$ cat config.mk
export PLATFORM = asap7
export DESIGN_NAME = multicycle_ctrl
export DESIGN_NICKNAME = d
export VERILOG_FILES = /design/src/rtl/multicycle_ctrl.sv
export SDC_FILE = /design/constraint.sdc
export NUM_CORES = 1
export LEC_CHECK = 0
export BUFFER_PORTS_ARGS = -buffer_cell BUFx2_ASAP7_75t_R
export CORE_MARGIN = 1
export CORE_UTILIZATION = 30
export CORNER = BC
export CTS_CLUSTER_DIAMETER = 30
export DETAILED_ROUTE_END_ITERATION = 10
export GPL_TIMING_DRIVEN = 0
export PLACE_DENSITY_LB_ADDON = 0.3
export RECOVER_POWER = 25
export SETUP_SLACK_MARGIN = 50.0
export SYNTH_ARGS = -nofsm -noshare
export SYNTH_HDL_FRONTEND = slang
export SYNTH_SLANG_ARGS = --single-unit
$ cat constraint.sdc
# times in ps, capacitances in fF
create_clock -name clk -period 331 [get_ports clk]
set_clock_uncertainty 15 [all_clocks]
set_input_delay 33.1 -clock clk [delete_from_list [all_inputs] [get_ports clk]]
set_output_delay 33.1 -clock clk [all_outputs]
set_load 0.5 [all_outputs]
$ cat src/rtl/multicycle_ctrl.sv
// multicycle_ctrl: main control FSM for a multi-cycle RV32I core.
//
// It steps the shared datapath through fetch, decode, execute, memory and
// writeback. It drives every datapath enable and mux select, resolves the
// branch outcome from the ALU zero flag, and counts retired instructions.
//
// State | meaning
// ------+-----------------------------------------------------------
// 0     | FETCH    : read instruction, PC += 4, load IR when ready
// 1     | DECODE   : ALUOut <= old_pc + imm (branch target); dispatch
// 2     | EXEC_R   : reg A op reg B
// 3     | EXEC_I   : reg A op imm
// 4     | MEM_ADDR : reg A + imm (load/store address)
// 5     | MEM_RD   : data read; hold until mem_ready
// 6     | MEM_WR   : data write; hold until mem_ready, then retire
// 7     | WB_MEM   : rd <= memory data register, retire
// 8     | WB_ALU   : rd <= ALUOut, retire
// 9     | BRANCH   : compare reg A - reg B, PC <= ALUOut if taken, retire
// 10    | LUI      : rd <= 0 + imm, retire
// 15    | TRAP     : unsupported opcode; parked until reset
//
// Ports:
//   clk, rst_n                        clock, async active-low reset
//   opcode_i, funct3_i, funct7b5_i    instruction fields from IR
//   zero_i                            ALU zero flag
//   mem_ready_i                       memory access completes this cycle
//   pc_write_o ... reg_write_o        datapath strobes (forced 0 in reset)
//   alu_src_a_o, alu_src_b_o, alu_op_o, result_src_o   mux selects
//   branch_o, branch_taken_o          branch state / outcome
//   illegal_o                         sticky unsupported-opcode flag
//   state_o                           current state, for debug
//   instret_o                         retired-instruction count

module multicycle_ctrl #(
    parameter int INSTRET_W = 32
) (
    input  logic                 clk,
    input  logic                 rst_n,
    input  logic [6:0]           opcode_i,
    input  logic [2:0]           funct3_i,
    input  logic                 funct7b5_i,
    input  logic                 zero_i,
    input  logic                 mem_ready_i,
    output logic                 pc_write_o,
    output logic                 ir_write_o,
    output logic                 mem_read_o,
    output logic                 mem_write_o,
    output logic                 reg_write_o,
    output logic [1:0]           alu_src_a_o,
    output logic [1:0]           alu_src_b_o,
    output logic [3:0]           alu_op_o,
    output logic [1:0]           result_src_o,
    output logic                 branch_o,
    output logic                 branch_taken_o,
    output logic                 illegal_o,
    output logic [3:0]           state_o,
    output logic [INSTRET_W-1:0] instret_o
);

    typedef enum logic [3:0] {
        S_FETCH    = 4'd0,
        S_DECODE   = 4'd1,
        S_EXEC_R   = 4'd2,
        S_EXEC_I   = 4'd3,
        S_MEM_ADDR = 4'd4,
        S_MEM_RD   = 4'd5,
        S_MEM_WR   = 4'd6,
        S_WB_MEM   = 4'd7,
        S_WB_ALU   = 4'd8,
        S_BRANCH   = 4'd9,
        S_LUI      = 4'd10,
        S_TRAP     = 4'd15
    } state_e;

    localparam logic [6:0] OP_R      = 7'b0110011;
    localparam logic [6:0] OP_I      = 7'b0010011;
    localparam logic [6:0] OP_LOAD   = 7'b0000011;
    localparam logic [6:0] OP_STORE  = 7'b0100011;
    localparam logic [6:0] OP_BRANCH = 7'b1100011;
    localparam logic [6:0] OP_LUI    = 7'b0110111;

    localparam logic [3:0] ALU_ADD = 4'd0;
    localparam logic [3:0] ALU_SUB = 4'd1;

    state_e                 state_q, state_d;
    logic                   illegal_q, illegal_d;
    logic [INSTRET_W-1:0]   instret_q, instret_d;
    logic                   retire;

    // Raw strobes before reset gating
    logic pc_write_s, ir_write_s, mem_read_s, mem_write_s, reg_write_s;

    // funct7b5 selects SUB/SRA; for I-type, funct3=000 has an immediate
    // in bit 30, so only the shift alternate applies there.
    function automatic logic [3:0] alu_decode(input logic [2:0] f3,
                                              input logic       f7b5,
                                              input logic       allow_sub);
        logic [3:0] op;
        case (f3)
            3'b000:  op = (f7b5 && allow_sub) ? ALU_SUB : ALU_ADD;
            3'b001:  op = 4'd2;
            3'b010:  op = 4'd3;
            3'b011:  op = 4'd4;
            3'b100:  op = 4'd5;
            3'b101:  op = f7b5 ? 4'd7 : 4'd6;
            3'b110:  op = 4'd8;
            default: op = 4'd9;
        endcase
        return op;
    endfunction

    always_ff @(posedge clk or negedge rst_n) begin
        if (!rst_n) begin
            state_q   <= S_FETCH;
            illegal_q <= 1'b0;
            instret_q <= '0;
        end else begin
            state_q   <= state_d;
            illegal_q <= illegal_d;
            instret_q <= instret_d;
        end
    end

    always_comb begin
        state_d = state_q;
        case (state_q)
            S_FETCH:    if (mem_ready_i) state_d = S_DECODE;
            S_DECODE: begin
                case (opcode_i)
                    OP_R:               state_d = S_EXEC_R;
                    OP_I:               state_d = S_EXEC_I;
                    OP_LOAD, OP_STORE:  state_d = S_MEM_ADDR;
                    OP_BRANCH:          state_d = (funct3_i[2:1] == 2'b00) ? S_BRANCH : S_TRAP;
                    OP_LUI:             state_d = S_LUI;
                    default:            state_d = S_TRAP;
                endcase
            end
            S_EXEC_R, S_EXEC_I: state_d = S_WB_ALU;
            S_MEM_ADDR: state_d = (opcode_i == OP_LOAD) ? S_MEM_RD : S_MEM_WR;
            S_MEM_RD:   if (mem_ready_i) state_d = S_WB_MEM;
            S_MEM_WR:   if (mem_ready_i) state_d = S_FETCH;
            S_WB_MEM, S_WB_ALU, S_BRANCH, S_LUI: state_d = S_FETCH;
            S_TRAP:     state_d = S_TRAP;
            default:    state_d = S_TRAP;
        endcase
    end

    // Only the final step of an instruction returns to FETCH, so any
    // transition into FETCH is a retirement.
    assign retire    = (state_d == S_FETCH) && (state_q != S_FETCH);
    assign instret_d = retire ? instret_q + INSTRET_W'(1) : instret_q;
    assign illegal_d = illegal_q | (state_d == S_TRAP);

    always_comb begin
        pc_write_s     = 1'b0;
        ir_write_s     = 1'b0;
        mem_read_s     = 1'b0;
        mem_write_s    = 1'b0;
        reg_write_s    = 1'b0;
        alu_src_a_o    = 2'd0;
        alu_src_b_o    = 2'd0;
        alu_op_o       = ALU_ADD;
        result_src_o   = 2'd0;
        branch_o       = 1'b0;
        branch_taken_o = 1'b0;
        case (state_q)
            S_FETCH: begin
                mem_read_s   = 1'b1;
                alu_src_b_o  = 2'd2;
                result_src_o = 2'd2;
                ir_write_s   = mem_ready_i;
                pc_write_s   = mem_ready_i;
            end
            S_DECODE: begin
                alu_src_a_o = 2'd1;
                alu_src_b_o = 2'd1;
            end
            S_EXEC_R: begin
                alu_src_a_o = 2'd2;
                alu_op_o    = alu_decode(funct3_i, funct7b5_i, 1'b1);
            end
            S_EXEC_I: begin
                alu_src_a_o = 2'd2;
                alu_src_b_o = 2'd1;
                alu_op_o    = alu_decode(funct3_i, funct7b5_i, 1'b0);
            end
            S_MEM_ADDR: begin
                alu_src_a_o = 2'd2;
                alu_src_b_o = 2'd1;
            end
            S_MEM_RD:   mem_read_s  = 1'b1;
            S_MEM_WR:   mem_write_s = 1'b1;
            S_WB_MEM: begin
                reg_write_s  = 1'b1;
                result_src_o = 2'd1;
            end
            S_WB_ALU:   reg_write_s = 1'b1;
            S_BRANCH: begin
                branch_o       = 1'b1;
                alu_src_a_o    = 2'd2;
                alu_op_o       = ALU_SUB;
                branch_taken_o = funct3_i[0] ? ~zero_i : zero_i;
                pc_write_s     = funct3_i[0] ? ~zero_i : zero_i;
            end
            S_LUI: begin
                alu_src_a_o  = 2'd3;
                alu_src_b_o  = 2'd1;
                reg_write_s  = 1'b1;
                result_src_o = 2'd2;
            end
            default: ;
        endcase
    end

    // Strobes are gated directly by rst_n so an asserted reset kills any
    // in-flight write before the state register has been cleared.
    assign pc_write_o  = pc_write_s  & rst_n;
    assign ir_write_o  = ir_write_s  & rst_n;
    assign mem_read_o  = mem_read_s  & rst_n;
    assign mem_write_o = mem_write_s & rst_n;
    assign reg_write_o = reg_write_s & rst_n;

    assign illegal_o = illegal_q;
    assign state_o   = state_q;
    assign instret_o = instret_q;

endmodule

$ cat asap7_excerpts/config.mk
# From asap7/config.mk (excerpt)
# The design's config.mk overrides what is set with ?=.
export DONT_USE_CELLS          = *x1p*_ASAP7* *xp*_ASAP7*
export DONT_USE_CELLS          += SDF* ICG*
export PLACE_DENSITY ?= 0.60
export MIN_ROUTING_LAYER       ?= M2
export MIN_CLK_ROUTING_LAYER   ?= M4
export MAX_ROUTING_LAYER       ?= M7
$ cat asap7_excerpts/tech.lef
# From asap7/lef/asap7_tech_1x_201209.lef (excerpt)
LAYER M1
  TYPE ROUTING ;
  DIRECTION VERTICAL ;
  PITCH 0.036 ;
  WIDTH 0.018 ;
END M1
LAYER M2
  TYPE ROUTING ;
  DIRECTION HORIZONTAL ;
  WIDTH 0.018 ;
  PITCH 0.045 0.036 ;
END M2
LAYER M3
  TYPE ROUTING ;
  DIRECTION VERTICAL ;
  PITCH 0.036 ;
  WIDTH 0.018 ;
END M3
LAYER M4
  TYPE ROUTING ;
  DIRECTION HORIZONTAL ;
  PITCH 0.048 ;
  WIDTH 0.024 ;
END M4
LAYER M5
  TYPE ROUTING ;
  DIRECTION VERTICAL ;
  PITCH 0.048 ;
  WIDTH 0.024 ;
END M5
LAYER M6
  TYPE ROUTING ;
  DIRECTION HORIZONTAL ;
  PITCH 0.064 ;
  WIDTH 0.032 ;
END M6
LAYER M7
  TYPE ROUTING ;
  DIRECTION VERTICAL ;
  PITCH 0.064 ;
  WIDTH 0.032 ;
  TYPE ROUTING ;
  DIRECTION VERTICAL ;
END M7
# From asap7/lef/asap7sc7p5t_28_R_1x_220121a.lef (excerpt)
SITE asap7sc7p5t
  CLASS CORE ;
  SIZE 0.054 BY 0.270 ;
END asap7sc7p5t
$ cat asap7_excerpts/setRC.tcl
# From asap7/setRC.tcl (excerpt)
# kohm/um and fF/um, for estimates until the routed wires are extracted.
set_layer_rc -layer M2 -resistance 4.62311E-02 -capacitance 1.84542E-01
set_layer_rc -layer M3 -resistance 3.63251E-02 -capacitance 1.53955E-01
set_layer_rc -layer M4 -resistance 2.03083E-02 -capacitance 1.89434E-01
set_layer_rc -layer M5 -resistance 1.93005E-02 -capacitance 1.71593E-01
set_layer_rc -layer M6 -resistance 1.18619E-02 -capacitance 1.76146E-01
set_layer_rc -layer M7 -resistance 1.25311E-02 -capacitance 1.47030E-01
set_wire_rc -signal -resistance 3.23151E-02 -capacitance 1.73323E-01
set_wire_rc -clock -resistance 5.13971E-02 -capacitance 1.44549E-01
$ cat asap7_excerpts/cells.lib
/* Parts of the Liberty data used for synthesis and timing (excerpt, values as in the source). It
   holds, for a selection of cell families, the type with the most total area after synthesis of the
   first run. It also covers part of the worst setup path after synthesis of the first run. Delay
   tables are given for some arcs of that path, cut to the rows and columns near its slews and
   loads. Units and nominal conditions, the same in each file, are given once. Other cells,
   attributes and tables are omitted. */
/* asap7/lib/NLDM/asap7sc7p5t_INVBUF_RVT_FF_nldm_220122.lib.gz */
library (asap7sc7p5t_INVBUF_RVT_FF_nldm_211120) {
  delay_model : table_lookup;
  capacitive_load_unit (1,ff);
  leakage_power_unit : "1pW";
  time_unit : "1ps";
  voltage_unit : "1V";
  nom_temperature : 0;
  nom_voltage : 0.77;
  operating_conditions (PVT_0P77V_0C) {
    process : 1;
    temperature : 0;
    voltage : 0.77;
  }
  lu_table_template (delay_template_7x7_x1) {
    variable_1 : input_net_transition;
    variable_2 : total_output_net_capacitance;
  }
  cell (BUFx6f_ASAP7_75t_R) {
    area : 0.1458;
    pin (Y) {
      direction : output;
      function : "A";
      timing () {
        related_pin : "A";
        timing_sense : positive_unate;
        timing_type : combinational;
        cell_fall (delay_template_7x7_x1) {
          index_1 ("10, 20, 40");
          index_2 ("2.88, 5.76, 11.52");
          values ( \
            "13.3651, 14.9841, 17.745", \
            "16.4406, 18.0847, 20.795", \
            "20.8547, 22.59, 25.426" \
          );
        }
      }
    }
    pin (A) {
      direction : input;
      capacitance : 1.33316;
    }
  }
}
/* asap7/lib/NLDM/asap7sc7p5t_OA_RVT_FF_nldm_211120.lib.gz */
library (asap7sc7p5t_OA_RVT_FF_nldm_211120) {
  cell (OA21x2_ASAP7_75t_R) {
    area : 0.10206;
    leakage_power () {
      value : 118.393;
    }
    pin (Y) {
      direction : output;
      function : "(A1 * B) + (A2 * B)";
    }
    pin (A1) {
      direction : input;
      capacitance : 0.618357;
    }
    pin (A2) {
      direction : input;
      capacitance : 0.64849;
    }
    pin (B) {
      direction : input;
      capacitance : 0.636321;
    }
  }
}
/* asap7/lib/NLDM/asap7sc7p5t_SIMPLE_RVT_FF_nldm_211120.lib.gz */
library (asap7sc7p5t_SIMPLE_RVT_FF_nldm_250407) {
  lu_table_template (delay_template_7x7) {
    variable_1 : input_net_transition;
    variable_2 : total_output_net_capacitance;
  }
  cell (OR4x2_ASAP7_75t_R) {
    area : 0.11664;
    pin (Y) {
      direction : output;
      function : "(A) + (B) + (C) + (D)";
      timing () {
        related_pin : "B";
        timing_sense : positive_unate;
        timing_type : combinational;
        cell_fall (delay_template_7x7) {
          index_1 ("10, 20, 40");
          index_2 ("2.88, 5.76, 11.52");
          values ( \
            "34.1029, 39.3493, 47.9398", \
            "36.2135, 41.4584, 50.0531", \
            "40.6596, 45.8911, 54.5205" \
          );
        }
      }
    }
    pin (A) {
      direction : input;
      capacitance : 0.656953;
    }
    pin (B) {
      direction : input;
      capacitance : 0.61397;
    }
    pin (C) {
      direction : input;
      capacitance : 0.611683;
    }
    pin (D) {
      direction : input;
      capacitance : 0.629715;
    }
  }
  cell (XNOR2x1_ASAP7_75t_R) {
    area : 0.17496;
    pin (Y) {
      direction : output;
      function : "(A * B) + (!A * !B)";
      timing () {
        related_pin : "B";
        timing_sense : non_unate;
        timing_type : combinational;
        cell_rise (delay_template_7x7) {
          index_1 ("5, 10, 20");
          index_2 ("0.72, 1.44, 2.88");
          values ( \
            "7.48955, 9.42992, 13.1912", \
            "8.69749, 10.626, 14.3929", \
            "10.4827, 12.7339, 16.782" \
          );
        }
      }
    }
    pin (A) {
      direction : input;
      capacitance : 1.68122;
    }
    pin (B) {
      direction : input;
      capacitance : 1.69924;
    }
  }
  cell (XNOR2x2_ASAP7_75t_R) {
    area : 0.16038;
    cell_leakage_power : 154.365;
    leakage_power () {
      value : 154.365;
    }
    pin (Y) {
      direction : output;
      function : "(A * B) + (!A * !B)";
    }
    pin (A) {
      direction : input;
      capacitance : 1.08224;
    }
    pin (B) {
      direction : input;
      capacitance : 1.01434;
    }
  }
}
/* asap7/lib/NLDM/asap7sc7p5t_SEQ_RVT_FF_nldm_220123.lib */
library (asap7sc7p5t_SEQ_RVT_FF_nldm_220123) {
  lu_table_template (delay_template_7x7) {
    variable_1 : input_net_transition;
    variable_2 : total_output_net_capacitance;
  }
  cell (DFFASRHQNx1_ASAP7_75t_R) {
    area : 0.37908;
    leakage_power () {
      value : 190.671;
    }
    pin (QN) {
      direction : output;
      function : "IQN";
      timing () {
        related_pin : "CLK";
        timing_sense : non_unate;
        timing_type : rising_edge;
        cell_fall (delay_template_7x7) {
          index_1 ("5, 10");
          index_2 ("2.88, 5.76");
          values ( \
            "46.7566, 56.3899", \
            "48.2945, 57.9249" \
          );
        }
      }
    }
    pin (CLK) {
      direction : input;
      capacitance : 0.503152;
    }
    pin (D) {
      direction : input;
      capacitance : 0.623429;
    }
    pin (RESETN) {
      direction : input;
      capacitance : 0.802909;
    }
    pin (SETN) {
      direction : input;
      capacitance : 1.16446;
    }
    ff (IQN,IQNN) {
      clear : "!SETN";
      clocked_on : "CLK";
      next_state : "!D";
      preset : "!RESETN";
    }
  }
}
**Yosys cells after proc, flatten, opt, wreduce, memory -nomap -nowiden**

Cells that the tools add are included.

- Flip-flop bits (word level): 37
- Bits of input ports: 15
- Memories kept: 0
- Bits in latches: 0
- Memory bits (read-only): 0
- Bits in writable memories: 0
- Output and inout port bits: 54

- Bitwise operators: 7
- Reduce and logical (&&, ||, !) cells: 14
- Shift operators: 0
- Add/sub/neg operators: 1
- Multiplexer cells: 23
- Eq/ne operators: 23
- Div/mod/pow operators: 0
- Multipliers: 0
- Magnitude comparators: 0

Operators by type and width:

| cell | count |
|---|---|
| 4-bit case mux with 7 select lines | 3 |
| 32-bit by 1-bit adder with 32-bit output (second input constant) | 1 |
| 7-bit by 6-bit == test with 1-bit output (second input constant) | 3 |
| 4-bit case mux with 5 select lines | 1 |
| 4-bit by 3-bit == test with 1-bit output (second input constant) | 4 |
| 4-bit == test (second input constant) | 4 |
| 4-bit 2-to-1 mux | 3 |
| 4-bit case mux with 3 select lines | 1 |
| 4-bit OR reduction | 3 |
| 3-bit == test (second input constant) | 3 |
| 1-bit 2-to-1 mux | 9 |
| 4-bit by 2-bit == test with 1-bit output (second input constant) | 2 |
| 4-bit logical NOT | 2 |
| 2-bit case mux with 2 select lines | 2 |
| 2-bit OR reduction | 4 |
| 7-bit by 2-bit == test with 1-bit output (second input constant) | 1 |
| 7-bit by 5-bit == test with 1-bit output (second input constant) | 1 |
| 7-bit == test (second input constant) | 1 |
| 3-bit by 2-bit == test with 1-bit output (second input constant) | 2 |
| 2-bit case mux with 3 select lines | 1 |
| 1-bit bitwise AND | 5 |
| 4-bit by 1-bit == test with 1-bit output (second input constant) | 1 |
| 4-bit nonzero test | 1 |
| 3-bit by 1-bit == test with 1-bit output (second input constant) | 1 |
| other kinds (9) | 9 |

**Depth between registers and ports, before layout**

Gate-level depths: netlist of the first run.

- Depth after elaboration: 6
- Depth in mapped cells: 10
- Depth with buffers taken out: 7

**Worst setup path before layout of the first run**

OpenSTA, ideal clock, no wires.

- Path kind: register to register
- From: register instret_q[1] (netlist: instret_o[1])
- To: register instret_q[24] (netlist: instret_o[24])
- Period minus slack after synthesis: 335.0 ps
- Buffers on the path: 1
- Data arrival time: 304.8 ps
- Cell stages (with the launch flop): 9
- Library setup time: 15.2 ps
- Setup slack: -4.0 ps
- Data required time: 300.8 ps
- Path through: DFFASRHQNx1 OR4x2 OR4x2 OR5x1 OR4x2 OR4x2 BUFx6f OR4x2 XNOR2x1

- Longest elaborated chain between the ends: 1

Ends and longest elaborated chain:

| item | RTL line | text |
|---|---|---|
| start: declaration | 87 | `logic [INSTRET_W-1:0] instret_q, instret_d;` |
| start signal: assignment | 120 | `instret_q <= instret_d;` |
| 32-bit by 1-bit adder with 32-bit output | 151 | `assign instret_d = retire ? instret_q + INSTRET_W'(1) : instret_q;` |

No other way between the ends.
A chain may end at the register's enable or synchronous reset.

**Final worst setup path of the first run**

Same ends and word-level chain as after synthesis.

**The excerpt's cells in the synthesized netlist of the first run**

Instances and area:

| cell type | count | total area (um^2) |
|---|---|---|
| DFFASRHQNx1 | 37 | 14.026 |
| XNOR2x2 | 19 | 3.047 |
| OA21x2 | 19 | 1.939 |
| OR4x2 | 11 | 1.283 |
| XNOR2x1 | 5 | 0.875 |
| BUFx6f | 1 | 0.146 |
| other types (21) | 158 | 12.976 |
| all cells | 250 | 34.292 |

**Slew, load and delay along the worst setup path after synthesis of the first run**

OpenSTA, ideal clock, no wires.

- Path kind: register to register
- Launch clock arrival: 0.0 ps

Arc by arc:

| cell type | arc | edges | slew at the input (ps) | load (fF) | arc delay (ps) | output arrival (ps) |
|---|---|---|---|---|---|---|
| DFFASRHQNx1 | CLK -> QN | rise -> fall | 0.0 | 3.98 | 48.9 | 48.9 |
| OR4x2 | B -> Y | fall -> fall | 32.1 | 2.98 | 39.1 | 88.0 |
| OR4x2 | D -> Y | fall -> fall | 16.4 | 3.47 | 37.7 | 125.7 |
| OR5x1 | E -> Y | fall -> fall | 17.6 | 2.27 | 39.6 | 165.3 |
| OR4x2 | D -> Y | fall -> fall | 19.8 | 3.00 | 37.3 | 202.6 |
| OR4x2 | D -> Y | fall -> fall | 16.4 | 4.30 | 39.2 | 241.9 |
| BUFx6f | A -> Y | fall -> fall | 19.7 | 8.22 | 19.2 | 261.0 |
| OR4x2 | D -> Y | fall -> fall | 10.7 | 2.33 | 34.5 | 295.5 |
| XNOR2x1 | B -> Y | fall -> rise | 14.5 | 0.62 | 9.2 | 304.8 |

- Data arrival time: 304.8 ps
- Data required time: 300.8 ps
- Setup slack: -4.0 ps

==> metrics.yaml, run 1 <==
timing:
  whs_ps: 0.587
  setup_tns_ps: 0
  worst_pin_slew_ps: 136
  grt_setup_unrepaired: "yes"
  max_freq_ghz: 3.14
  hold_violations: 0
  setup_viol: 0
  period_share_pct: 96.2
  min_period_ps: 319
  slew_viol_final: 0
  relSlewSlack_pct: 57.6
layout:
  n_fill_cell: 594
  fin_cells: 462
  diodes: 0
  syn_to_final_growth_pct: 35.6
  drive_gt1_share_pct: 49.5
  fin_nets: 398
cts:
  clkLatencyLatePin_ps: 41
  cts_tree: "built"
  numCtsBuffers: 5
  htree_levels: 2
  cts_sinks: 37
  cts_hold_buf: 0
  cts_buffer_depth: 2
  root_buffer: "BUFx4"
  clkTransAtPathRegs_ps: 16
grt:
  grt_max_degree: 43
  grt_pass1_vias: 2632
  grt_use_total_pct: 5.42
  grt-ovfl-total: 0
  grt_pass1_wl_um: 1170
floorplanning:
  coreArea_um2: 112
  ioPinCount: 69
  start_util_pct: 30.6
  row_count: 39
  fp.dieH_um: 12.7
  die_w_um: 12.7
  die-area_um2: 161
synth:
  ys_seq_area_share_pct: 40.9
  synth_top_area_share_pct: 40.9
  ys_warn_count: 1
  netlist_area_um2: 34.3
  yosysTopAreaCell: "DFFASRHQNx1"
  ys_seq_elements: 37
  netlist_instances: 250
  yosys-top-cells-area: "DFFASRHQNx1 (41%), XNOR2x2 (8.9%), OA21x2 (5.7%)"
  avgSynthCellArea_um2: 0.137
  ys_types: 27
power_and_ir_drop:
  p_int_mw: 0.477
  p_leak_nw: 29.5
  swShare_pct: 37.4
  pwr-share-comb_pct: 60.4
  power_mw: 0.762
  p_sw_mw: 0.285
  seq_power_share_pct: 26.5
  power_density_nw_per_um2: 16400
  clock_power_share_pct: 13.1
  ir_worst_vdd_mv: 6.70
route:
  via_per_inst: 5.88
  drc: 0
  routedWlPerCell_um: 1.56
  ant_nets: 0
  num_vias: 2716
  dr.pass1.iters: 3
  wl_um: 720
  drt_iter0_drc: 56
run_status:
  status: "finished, final reports clean"
flow_run:
  drv_cap: 0
critical_path:
  cp.arrival_ps: 330
  critPathLaunchType: "register"
  crit_required_ps: 342
  crit_path_end_kind: "register"
  setup.worst_path.class: "register to register"
  path_max_fanout: 7
placement:
  place_inst: 432
  hpwl_um: 534
  portBuffers: 68
  place.gp.congestion: 0.514
min_path:
  min_path_type: "input pin to async pin"
state kept, by name, summed over array words and instances, names as in the netlist:
register,flops
illegal_o,1
instret_o,32
state_o,4
worst paths after layout:
path,slack (ps),end,cells past startpoint,startpoint
worst max-delay path,12,instret_o[24]$_DFFE_PN0P_,8,instret_o[1]$_DFFE_PN0P_
worst min-delay path,0.6,instret_o[20]$_DFFE_PN0P_,1,rst_n
worst max register to register,12,instret_o[24]$_DFFE_PN0P_,8,instret_o[1]$_DFFE_PN0P_
worst min register to register,27,instret_o[22]$_DFFE_PN0P_,1,instret_o[22]$_DFFE_PN0P_
max in group asynchronous,273,state_o[3]$_DFF_PN0_,1,rst_n
min in group clk,27,instret_o[22]$_DFFE_PN0P_,1,instret_o[22]$_DFFE_PN0P_
power groups by stage:
stage | combinational, mW | clock, mW | sequential [mW]
3_5_place_dp | 0.375 | 0 | 0.216
4_1_cts | 0.450 | 0.102 | 0.202
3_3_place_gp | 0.374 | 0 | 0.216
6_report | 0.460 | 0.0998 | 0.202
5_1_grt | 0.484 | 0.107 | 0.204
2_1_floorplan | 0.282 | 0 | 0.212
stage by stage:
step	area, um2	util (%)	worst slack, ps
after floorplan	36.0	-	0.559
final	46.5	41.5	12.5
after global placement	43.3	38.6	-15.1
after global routing	46.5	41.5	9.11
after CTS	45.8	40.9	7.47
after detailed placement	43.3	38.6	-13.5
synthesized netlist by cell type (all sizes together):
master / instances
BUF: 10
NOR2: 6
OA21: 19
XOR2: 1
AO22: 2
AND4: 5
DFFASRHQN: 37
TIEHI: 1
NOR3: 3
XNOR2: 24
OR2: 4
OR3: 19
AOI21: 1
OR5: 7
AO21: 13
NAND2: 2
OA211: 4
AND3: 15
INV: 44
OR4: 18
AND2: 11
OAI21: 4
worst max-delay path, cell delays in order, from the launching register on:
cell,delay (ps)
DFFASRHQNx1,44
OR4x2,34
OR4x2,36
OR5x1,38
OR4x2,31
OR4x2,42
BUFx6f,19
OR4x2,33
XNOR2x1,10
what timing repair did:
action / in CTS / in global routing
gates cloned: 3 / 0
setup buffers: 14 / 5
pin swaps: 11 / 18
endpoints found under the hold margin: 0 / 0
gates resized for setup: 13 / 8
setup endpoints to repair: 30 / 29
per-layer routing:
| layer | up-vias | routed length [um] | GRT usage [%] |
|---|---|---|---|
| M1 | 1067 | - | - |
| M3 | 141 | 347 | 11.0 |
| M7 | - | 0 | 0 |
| M2 | 1459 | 283 | 11.9 |
| M4 | 49 | 56 | 1.77 |
| M5 | 0 | 32 | 1.83 |
| M6 | 0 | 0 | 0 |
final cells by class:
| class | count | area, um2 | area share, % |
|---|---|---|---|
| Tap cell | 78 | 2.27 | 4.89 |
| Tie cell | 37 | 1.62 | 3.48 |
| Buffer | 10 | 1.01 | 2.16 |
| Inverter | 44 | 2.00 | 4.30 |
| Multi-Input combinational cell | 158 | 17.8 | 38.3 |
| Clock buffer | 8 | 0.729 | 1.57 |
| Sequential cell | 37 | 14.0 | 30.2 |
| Timing Repair Buffer | 90 | 7.04 | 15.1 |
placed cells by master (no fill, tap or decap), types with 10 or more instances in the layout:
cell / netlist / final
AO21x1: 13 / 13
OA21x2: 19 / 19
AND2x2: 11 / 10
TIEHIx1: 1 / 37
XNOR2x2: 19 / 19
OR4x2: 11 / 11
BUFx2: 9 / 75
OR3x1: 13 / 12
BUFx3: 0 / 22
DFFASRHQNx1: 37 / 37
INVx1: 44 / 41
AND3x1: 15 / 14
cell families after synthesis:
| family | Yosys count | synth area share (%) |
|---|---|---|
| buffers and inverters | 54 | 7.95 |
| AO/OA/AOI/OAI | 43 | 12.8 |
| flip-flops | 37 | 40.9 |
| XOR/XNOR | 25 | 11.9 |
| AND/OR/NAND/NOR | 90 | 26.3 |
| other | 1 | 0.128 |
No activity file was read; power rests on OpenSTA's default activity.
==> run 2: changes to the inputs <==
- ABC_AREA: unset -> 1
==> run 2 against run 1 <==
Global-route usage is 0.34 points higher; fmax up 20%; die area is 26% higher; register-to-register slack better by 53 ps; clock power is 43% higher; total power fell by 66%; synthesized cell count grew 37%; critical path depth up 3; core utilization shrank 4.3 points; wire length grew 26%; setup slack better by 53 ps; sequential cell count stayed put; critical endpoint is now instret_o[19]$_DFFE_PN0P_; largest cell class unchanged.
==> metrics.yaml, run 2 <==
critical_path:
  cp.arrival_ps: 279  # -51 ps
  reg2regPathDepth: 11  # +3
  critPathLaunchType: "register"
  crit_path_end_kind: "register"
  crit_required_ps: 345  # +3 ps
  setup.worst_path.class: "register to register"
  path_max_fanout: 10  # +3
timing:
  setup_tns_ps: 0  # unchanged
  min_period_ps: 265  # -53.4 ps
  setup_viol: 0  # unchanged
  hold_violations: 0  # unchanged
  whs_ps: 1.60  # +1.01 ps
  worst_pin_slew_ps: 137  # +1.42 ps
  max_freq_ghz: 3.77  # +20%
  period_share_pct: 80.1  # -16 points
  slew_viol_final: 0  # unchanged
  grt_setup_unrepaired: "no"
  relSlewSlack_pct: 57.2  # -0.44 points
run_status:
  status: "finished, final reports clean"
synth:
  synth_comb_area_leader: "simple AND/OR/NAND/NOR gates"
  yosysTopAreaCell: "DFFASRHQNx1"
  synth_top_area_share_pct: 31.3  # -9.6 points
  ys_warn_count: 1  # unchanged
  synth_xor_area_share_pct: 12.2  # +0.25 points
  synth_common_cells: "OAI21x1 (68), INVx1 (52), DFFASRHQNx1 (37)"
  ys_seq_area_share_pct: 31.3  # -9.6 points
  synthArstFlopShare_pct: 100  # unchanged
  avgSynthCellArea_um2: 0.131  # -4.3%
  yosysMostFrequentCell: "OAI21x1"
  ys_types: 33  # +22%
  yosys-top-cells-area: "DFFASRHQNx1 (31%), OAI21x1 (18%), XOR2x2 (12%)"
  synthAdderAreaFrac_pct: 0  # unchanged
  ys_dominant_reg_cell: "DFFASRHQNx1"
  netlist_area_um2: 44.9  # +31%
  synth_simple_gate_area_share_pct: 26.6  # +0.26 points
  netlist_instances: 342  # +37%
  synth_compound_area_share_pct: 20.7  # +7.9 points
  ys_seq_elements: 37  # unchanged
route:
  routedWlPerCell_um: 1.66  # +6.6%
  m4_length_um: 90  # +61%
  ant_nets: 0  # unchanged
  drc: 0  # unchanged
  wl_um: 904  # +26%
  drt_iter0_drc: 67  # +20%
  route.m3.wl_um: 439  # +27%
  num_vias: 3210  # +18%
  via_per_inst: 5.90  # +0.37%
  dr.pass1.iters: 3  # unchanged
  m2_length_um: 355  # +25%
cts:
  cts_sinks: 37  # unchanged
  cts_tree: "built"
  clkLatencyLatePin_ps: 42  # about the same
  root_buffer: "BUFx4"
  htree_levels: 2  # unchanged
  cts_buffer_depth: 2  # unchanged
  numCtsBuffers: 5  # unchanged
  cts_setup_buffers: 0  # -14
  post_cts_resized: 0  # -13
  cts_hold_buf: 0  # unchanged
  clkTransAtPathRegs_ps: 17  # +2 ps
placement:
  hpwl_um: 718  # +34%
  place_inst: 536  # +24%
  place.gp.congestion: 0.542  # +5.3%
  portBuffers: 68  # unchanged
power_and_ir_drop:
  p_leak_nw: 33.8  # +15%
  ir_worst_vdd_mv: 2.71  # -60%
  power_density_nw_per_um2: 4740  # -71%
grt:
  grt_pass1_vias: 3188  # +21%
  grt_max_degree: 42  # -2.3%
  grt_use_total_pct: 5.76  # +0.34 points
  grt-ovfl-total: 0  # unchanged
  grt_pass1_wl_um: 1500  # +28%
layout:
  fin_cells: 544  # +18%
  diodes: 0  # unchanged
  drive_gt1_share_pct: 32.6  # -17 points
  largest_reg_flops: 32  # unchanged
  most-common-layout-cells: "BUFx2 (73), OAI21x1 (68), INVx1 (52)"
  final_util_pct: 37.2  # -4.3 points
  syn_to_final_growth_pct: 22.8
  fin_nets: 468  # +18%
  layout_commonest_cell: "BUFx2"
flow_run:
  drv_cap: 0  # unchanged
floorplanning:
  die_w_um: 14.2  # +12%
  coreArea_um2: 148  # +32%
  fp.dieH_um: 14.2  # +12%
  row_count: 45  # +15%
  start_util_pct: 30.3  # -0.35 points
  die-area_um2: 202  # +26%
  ioPinCount: 69  # unchanged
min_path:
  min_path_type: "input pin to async pin"
## run 2: report_power, final
part	switching, mW	internal, mW	total (mW)
clock	0.0591	0.0835	0.143
combinational	0.0153	0.00640	0.0217
sequential	0	0.0973	0.0973
## run 2: through the flow
step / setup slack (ps) / area (um2) / power [mW]
after floorplan: 89.4 / 46.5 / 0.112
after global placement: 70.1 / 54.0 / 0.122
after detailed placement: 70.9 / 54.0 / 0.122
after CTS: 65.7 / 55.1 / 0.265
after global routing: 54.3 / 55.1 / 0.270
final: 65.8 / 55.1 / 0.262
## run 2: cells by family after synthesis
family                 count (synthesis)
XOR/XNOR                              34
flip-flops                            37
AND/OR/NAND/NOR                      121
AO/OA/AOI/OAI                         81
other                                  1
buffers and inverters                 68
## run 2: cell type report
cell class / count / area (um2)
Fill cell: 776 / 93.2
Multi-Input combinational cell: 236 / 26.7
Sequential cell: 37 / 14.0
Timing Repair Buffer: 68 / 4.96
Inverter: 58 / 2.76
Tap cell: 90 / 2.62
Tie cell: 37 / 1.62
Buffer: 10 / 1.39
Clock buffer: 8 / 1.09
## run 2: worst max-delay path: stages, from the launching register on
cell and delay [ps]:
DFFASRHQNx1 64, INVx3 19, NAND2x2 7, AO21x2 22, OAI21x1 10, NOR2x1 11, NAND2x1 10, NOR2x1 13
NAND2x2 19, BUFx2 35, OAI21x1 12, OAI21x1 7
## run 2: worst paths after layout
| path | start | to | slack [ps] |
|---|---|---|---|
| worst max-delay path | state_o[0]$_DFF_PN0_ | instret_o[19]$_DFFE_PN0P_ | 66 |
| worst min-delay path | rst_n | instret_o[19]$_DFFE_PN0P_ | 2 |
| worst max register to register | state_o[0]$_DFF_PN0_ | instret_o[19]$_DFFE_PN0P_ | 66 |
| worst min register to register | illegal_o$_DFF_PN0_ | illegal_o$_DFF_PN0_ | 33 |
| max in group asynchronous | rst_n | instret_o[0]$_DFFE_PN0P_ | 275 |
| min in group clk | opcode_i[6] | state_o[3]$_DFF_PN0_ | 3 |
## run 2: layer usage
layer	global-route usage (%)	part of all wire [%]	up-vias
M3	11.4	49	140
M2	12.7	39	1772
M5	1.25	2.1	0
M7	0	0	-
M1	-	-	1269
M6	0	0	0
M4	2.77	10	29
